$ cat src/rtl/alu_exec_unit.sv
// LEGv8 execute stage: ALU-control decode, single-cycle ALU ops and an iterative
// shift-add multiplier, with valid/ready handshakes on both sides.
module alu_exec_unit #(
   parameter int unsigned WIDTH  = 64,
   parameter bit          MUL_EN = 1'b1
) (
   input  logic             clk,
   input  logic             reset,
   input  logic             in_valid,
   output logic             in_ready,
   input  logic [10:0]      inst31_21,
   input  logic [1:0]       ALUOp,
   input  logic [WIDTH-1:0] a,
   input  logic [WIDTH-1:0] b,
   output logic             out_valid,
   input  logic             out_ready,
   output logic [WIDTH-1:0] result,
   output logic [3:0]       flags,
   output logic [3:0]       control_line,
   output logic             illegal
);

   localparam int unsigned    ShW     = $clog2(WIDTH);
   localparam logic [ShW-1:0] CntLast = ShW'(WIDTH - 1);

   localparam logic [3:0] CtlAnd   = 4'b0000;
   localparam logic [3:0] CtlOrr   = 4'b0001;
   localparam logic [3:0] CtlAdd   = 4'b0010;
   localparam logic [3:0] CtlEor   = 4'b0011;
   localparam logic [3:0] CtlSub   = 4'b0110;
   localparam logic [3:0] CtlPassB = 4'b0111;
   localparam logic [3:0] CtlLsl   = 4'b1000;
   localparam logic [3:0] CtlLsr   = 4'b1001;
   localparam logic [3:0] CtlMul   = 4'b1100;
   localparam logic [3:0] CtlIll   = 4'b1111;

   typedef enum logic {StIdle, StMul} state_e;

   state_e           state_q;
   logic             out_valid_q;
   logic [WIDTH-1:0] result_q;
   logic [3:0]       flags_q;
   logic [3:0]       ctrl_q;
   logic             illegal_q;
   logic [WIDTH-1:0] a_shift_q;
   logic [WIDTH-1:0] b_shift_q;
   logic [WIDTH-1:0] acc_q;
   logic [ShW-1:0]   cnt_q;

   logic [3:0]       dec_ctrl;
   logic             dec_ill;
   logic             sub_op;
   logic [WIDTH-1:0] b_op;
   logic [WIDTH:0]   sum;
   logic [WIDTH-1:0] alu_res;
   logic             alu_c;
   logic             alu_v;
   logic [3:0]       alu_flags;
   logic [WIDTH-1:0] mul_sum;
   logic             accept;
   logic             accept_mul;

   always_comb begin
      dec_ctrl = CtlAdd;
      dec_ill  = 1'b0;
      unique case (ALUOp)
         2'b00: dec_ctrl = CtlAdd;
         2'b01: dec_ctrl = CtlPassB;
         2'b10: begin
            case (inst31_21)
               11'b11001011000: dec_ctrl = CtlSub;
               11'b10001010000: dec_ctrl = CtlAnd;
               11'b10101010000: dec_ctrl = CtlOrr;
               11'b11001010000: dec_ctrl = CtlEor;
               11'b11010011011: dec_ctrl = CtlLsl;
               11'b11010011010: dec_ctrl = CtlLsr;
               11'b10011011000: dec_ctrl = CtlMul;
               default:         dec_ctrl = CtlAdd;
            endcase
         end
         2'b11: begin
            // Immediate forms: bit 21 is part of the immediate, so only 10 bits decode.
            case (inst31_21[10:1])
               10'b1001000100: dec_ctrl = CtlAdd;
               10'b1101000100: dec_ctrl = CtlSub;
               10'b1001001000: dec_ctrl = CtlAnd;
               10'b1011001000: dec_ctrl = CtlOrr;
               default: begin
                  dec_ctrl = CtlIll;
                  dec_ill  = 1'b1;
               end
            endcase
         end
         default: dec_ctrl = CtlAdd;
      endcase
      if (dec_ctrl == CtlMul && !MUL_EN) begin
         dec_ctrl = CtlIll;
         dec_ill  = 1'b1;
      end
   end

   assign sub_op = (dec_ctrl == CtlSub);
   assign b_op   = sub_op ? ~b : b;
   assign sum    = {1'b0, a} + {1'b0, b_op} + {{WIDTH{1'b0}}, sub_op};

   always_comb begin
      alu_res = '0;
      alu_c   = 1'b0;
      alu_v   = 1'b0;
      case (dec_ctrl)
         CtlAnd:   alu_res = a & b;
         CtlOrr:   alu_res = a | b;
         CtlEor:   alu_res = a ^ b;
         CtlPassB: alu_res = b;
         CtlLsl:   alu_res = a << b[ShW-1:0];
         CtlLsr:   alu_res = a >> b[ShW-1:0];
         CtlAdd, CtlSub: begin
            alu_res = sum[WIDTH-1:0];
            alu_c   = sum[WIDTH];
            alu_v   = (a[WIDTH-1] == b_op[WIDTH-1]) && (sum[WIDTH-1] != a[WIDTH-1]);
         end
         default:  alu_res = '0;
      endcase
   end

   assign alu_flags = dec_ill ? 4'b0000 : {alu_res[WIDTH-1], alu_res == '0, alu_c, alu_v};

   assign mul_sum    = acc_q + (b_shift_q[0] ? a_shift_q : '0);
   assign in_ready   = (state_q == StIdle) && (!out_valid_q || out_ready);
   assign accept     = in_valid && in_ready;
   assign accept_mul = accept && (dec_ctrl == CtlMul);

   always_ff @(posedge clk) begin
      if (reset) begin
         state_q     <= StIdle;
         out_valid_q <= 1'b0;
         result_q    <= '0;
         flags_q     <= 4'b0000;
         ctrl_q      <= 4'b0000;
         illegal_q   <= 1'b0;
         a_shift_q   <= '0;
         b_shift_q   <= '0;
         acc_q       <= '0;
         cnt_q       <= '0;
      end else begin
         if (out_valid_q && out_ready) begin
            out_valid_q <= 1'b0;
         end
         unique case (state_q)
            StIdle: begin
               if (accept_mul) begin
                  state_q   <= StMul;
                  a_shift_q <= a;
                  b_shift_q <= b;
                  acc_q     <= '0;
                  cnt_q     <= '0;
               end else if (accept) begin
                  result_q    <= alu_res;
                  flags_q     <= alu_flags;
                  ctrl_q      <= dec_ctrl;
                  illegal_q   <= dec_ill;
                  out_valid_q <= 1'b1;
               end
            end
            StMul: begin
               acc_q     <= mul_sum;
               a_shift_q <= a_shift_q << 1;
               b_shift_q <= b_shift_q >> 1;
               cnt_q     <= cnt_q + 1'b1;
               // Output register is guaranteed empty here: entry required a free slot.
               if (cnt_q == CntLast) begin
                  result_q    <= mul_sum;
                  flags_q     <= {mul_sum[WIDTH-1], mul_sum == '0, 2'b00};
                  ctrl_q      <= CtlMul;
                  illegal_q   <= 1'b0;
                  out_valid_q <= 1'b1;
                  state_q     <= StIdle;
               end
            end
            default: state_q <= StIdle;
         endcase
      end
   end

   assign out_valid    = out_valid_q;
   assign result       = result_q;
   assign flags        = flags_q;
   assign control_line = ctrl_q;
   assign illegal      = illegal_q;

endmodule

$ cat config.mk
export PLATFORM = ihp-sg13g2
export DESIGN_NAME = alu_exec_unit
export DESIGN_NICKNAME = d
export VERILOG_FILES = /design/src/rtl/alu_exec_unit.sv
export SDC_FILE = /design/constraint.sdc
export NUM_CORES = 2
export LEC_CHECK = 0
export BUFFER_PORTS_ARGS = -buffer_cell sg13g2_buf_2
export CAP_MARGIN = 20
export CORE_AREA = 20 20 495 450
export CTS_BUF_LIST = sg13g2_buf_4 sg13g2_buf_8
export DETAILED_ROUTE_END_ITERATION = 16
export DIE_AREA = 0 0 515 470
export SYNTH_ARGS = -nofsm -noshare
export SYNTH_HDL_FRONTEND = slang
export SYNTH_SLANG_ARGS = --single-unit
$ cat constraint.sdc
create_clock -name clk -period 4 [get_ports clk]
set_clock_uncertainty 0.1 [all_clocks]
set_input_delay 1 -clock clk [delete_from_list [all_inputs] [get_ports clk]]
set_output_delay 1 -clock clk [all_outputs]
set_load 0.005 [all_outputs]
==> flow_metrics.tcl <==
set metrics [dict create \
    fmax_mhz 218 \
    die_w_um 515 \
    antenna_found_initial 3 \
    cp-end-kind "flop" \
    ys_seq_area_share_pct 18.9 \
    start_util_pct 34.8 \
    portBuffers 219 \
    cp_data_required_time_ps 4130 \
    grt_pass1_wl_um 377000 \
    yosys_warnings 1 \
    power.density_mw_per_mm2 102 \
    num_tap_cells 0 \
    fin_crit_ps 4580 \
    vias 52414 \
    max_slew_margin_pct 73.5 \
    violations "setup timing" \
    clkTransAtPathRegs_ps 40 \
    worst_pin_slew_ps 664 \
    cts.sinks 272 \
    clockBufferDepth 3 \
    grt_usage_pct 13.6 \
    ys_seq_elements 272 \
    die_y_um 470 \
    synth_comb_area_leader "simple AND/OR/NAND/NOR gates" \
    cts-root-buf "buf_8" \
    grt_pass1_vias 48567 \
    wl_um 267000 \
    syn_area_mm2 0.0706 \
    critPathMaxFanout 5 \
    crit_buf_inv 6 \
    drv_fanout 0 \
    p_leak_nw 7560 \
    muxShareOfSynthArea_pct 9.11 \
    critPathTopFamily "simple AND/OR/NAND/NOR gates" \
    final.setup.worst_slack_ps -580 \
    hold_buffers 0 \
    postSynthCellCount 6101 \
    utilization_pct 43.1 \
    period_share_pct 115 \
    cts_tree "built" \
    final_common_cell "buf_1" \
    slew_violations 0 \
    arrival_ps 4710 \
    min_path_type "reg2reg" \
    synth_top_flop_cell "dfrbpq_1" \
    h-tree-depth 3 \
    dieArea_mm2 0.242 \
    cts-buffers-inserted 45 \
    dpl_cell_area_mm2 0.0828 \
    clk_latency_ps 350 \
    vdd_ir_drop_max_uv 5760 \
    status "complete, but fails checks" \
    start_kind "primary input" \
    final_area_mm2 0.0873 \
    cap_viol_max_count 0 \
    setup_viol 46 \
    avgSynthCellArea_um2 11.6 \
    finalNetCount 8014 \
    grt_max_degree 9 \
    ant_nets 0 \
    hold_viol_final 0 \
    synth_xor_area_share_pct 7.72 \
    routed_via_density 6.65 \
    synth_compound_area_share_pct 25.6 \
    yosysUniqueCellTypes 41 \
    drive_gt1_share_pct 10.8 \
    rsz0062_at_grt "true" \
    grt-ovfl-total 0 \
    slowest_delay_ps 370 \
    ioPinCount 220 \
    gp_congestion 0.677 \
    worstSetupPathType "in2reg" \
    coreArea_mm2 0.203 \
    whs_ps 190 \
    firstDrtPassIters 5 \
    route.detailed.drc 0 \
    drtIter0Drc 4773 \
    yosys.area_share.simple_pct 27.0 \
    dp_hpwl_um 227000 \
    row_count 113 \
    routedWlPerCell_um 33.9 \
    mostFrequentLayoutCells "1,662 x buf_1, 703 x o21ai_1, 638 x a21oi_1" \
    slowest_stage "a221oi_1" \
    syn_to_final_growth_pct 23.8 \
]
==> per-stage QoR <==
step	power [W]	setup TNS [ps]	std cells	worst slack, ps
floorplan	0.00548	-410	6372	-225
global placement	0.00674	-26310	7640	-881
detailed placement	0.00677	-42230	7643	-1250
CTS	0.00868	-2630	7832	-266
global route	0.00922	-15380	7879	-684
finish	0.00891	-12590	7879	-580
==> cell families (layout without fill, tap and decap cells) <==
logic type	Yosys count	after routing
AO/OA/AOI/OAI	1831	1831
XOR/XNOR	375	375
buffers and inverters	1064	2570
flip-flops	272	272
multiplexers	318	318
other	1	273
AND/OR/NAND/NOR	2240	2240
==> worst paths after layout <==
path	from	to	slack, ps	depth (start not counted)
setup reg to reg	b_shift_q[0]	flags[2]	140	25
setup / recovery	inst31_21[6]	flags[2]	-580	25
hold reg to reg	result[14]	result[14]	190	2
hold / removal	result[14]	result[14]	190	2
==> state kept, by name, summed over array words and instances (netlist names) <==
register	cells
a_shift_q	64
acc_q	64
b_shift_q	64
cnt_q	6
control_line	4
flags	3
illegal	1
out_valid	1
result	64
state_q	1
==> Yosys cell counts, drive strengths merged (71+ instances only) <==
| cell type | instances | area [um2] |
|---|---|---|
| buf | 819 | 6850 |
| o21ai | 703 | 6380 |
| a21oi | 698 | 6380 |
| nand2 | 669 | 4860 |
| nor2 | 525 | 3820 |
| mux2 | 285 | 5170 |
| xnor2 | 280 | 4060 |
| dfrbpq | 272 | 13300 |
| nand3 | 246 | 2230 |
| inv | 245 | 1330 |
| nor3 | 225 | 2090 |
| a22oi | 193 | 2090 |
| and2 | 136 | 1230 |
| a221oi | 128 | 1860 |
| a21o | 109 | 1380 |
| xor2 | 95 | 1380 |
| nand2b | 75 | 686 |
| nor2b | 73 | 670 |
| nor4 | 71 | 904 |
==> tightest hold or removal path: stages (launching register included) <==
cell,delay (ps)
dfrbpq_1,170
nand2_1,30
a21oi_1,50
==> report_power, final <==
group	internal (W)	total, W	switching (W)
Combinational	0.00141	0.00335	0.00194
Clock	0.000944	0.00178	0.000830
Sequential	0.00376	0.00378	0.0000253
==> what timing repair did <==
action	CTS	global route
gates resized for setup	166	185
hold endpoints to repair	0	0
gates cloned	0	0
pin swaps	150	167
setup endpoints to repair	54	62
setup buffers	151	93
==> metal layers <==
layer   up-vias  share of wire [%]  routed length, um  GRT usage, %
Metal1    24544                  -                  -             -
Metal2    23995                 40             108000          28.7
Metal3     3553                 48             127000          24.0
Metal4      322                 11              28100          1.89
Metal5        -                1.4               3790         0.302
==> layout make-up <==
class	count	area, um2
Antenna cell	1	5.44
Sequential cell	272	13300
Clock buffer	51	1200
Multi-Input combinational cell	4764	49900
Inverter	245	1340
Fill cell	13164	115000
Clock inverter	5	34.5
Timing Repair Buffer	2269	19600
Tie cell	272	1970
No activity file was read; power rests on OpenSTA's default activity.
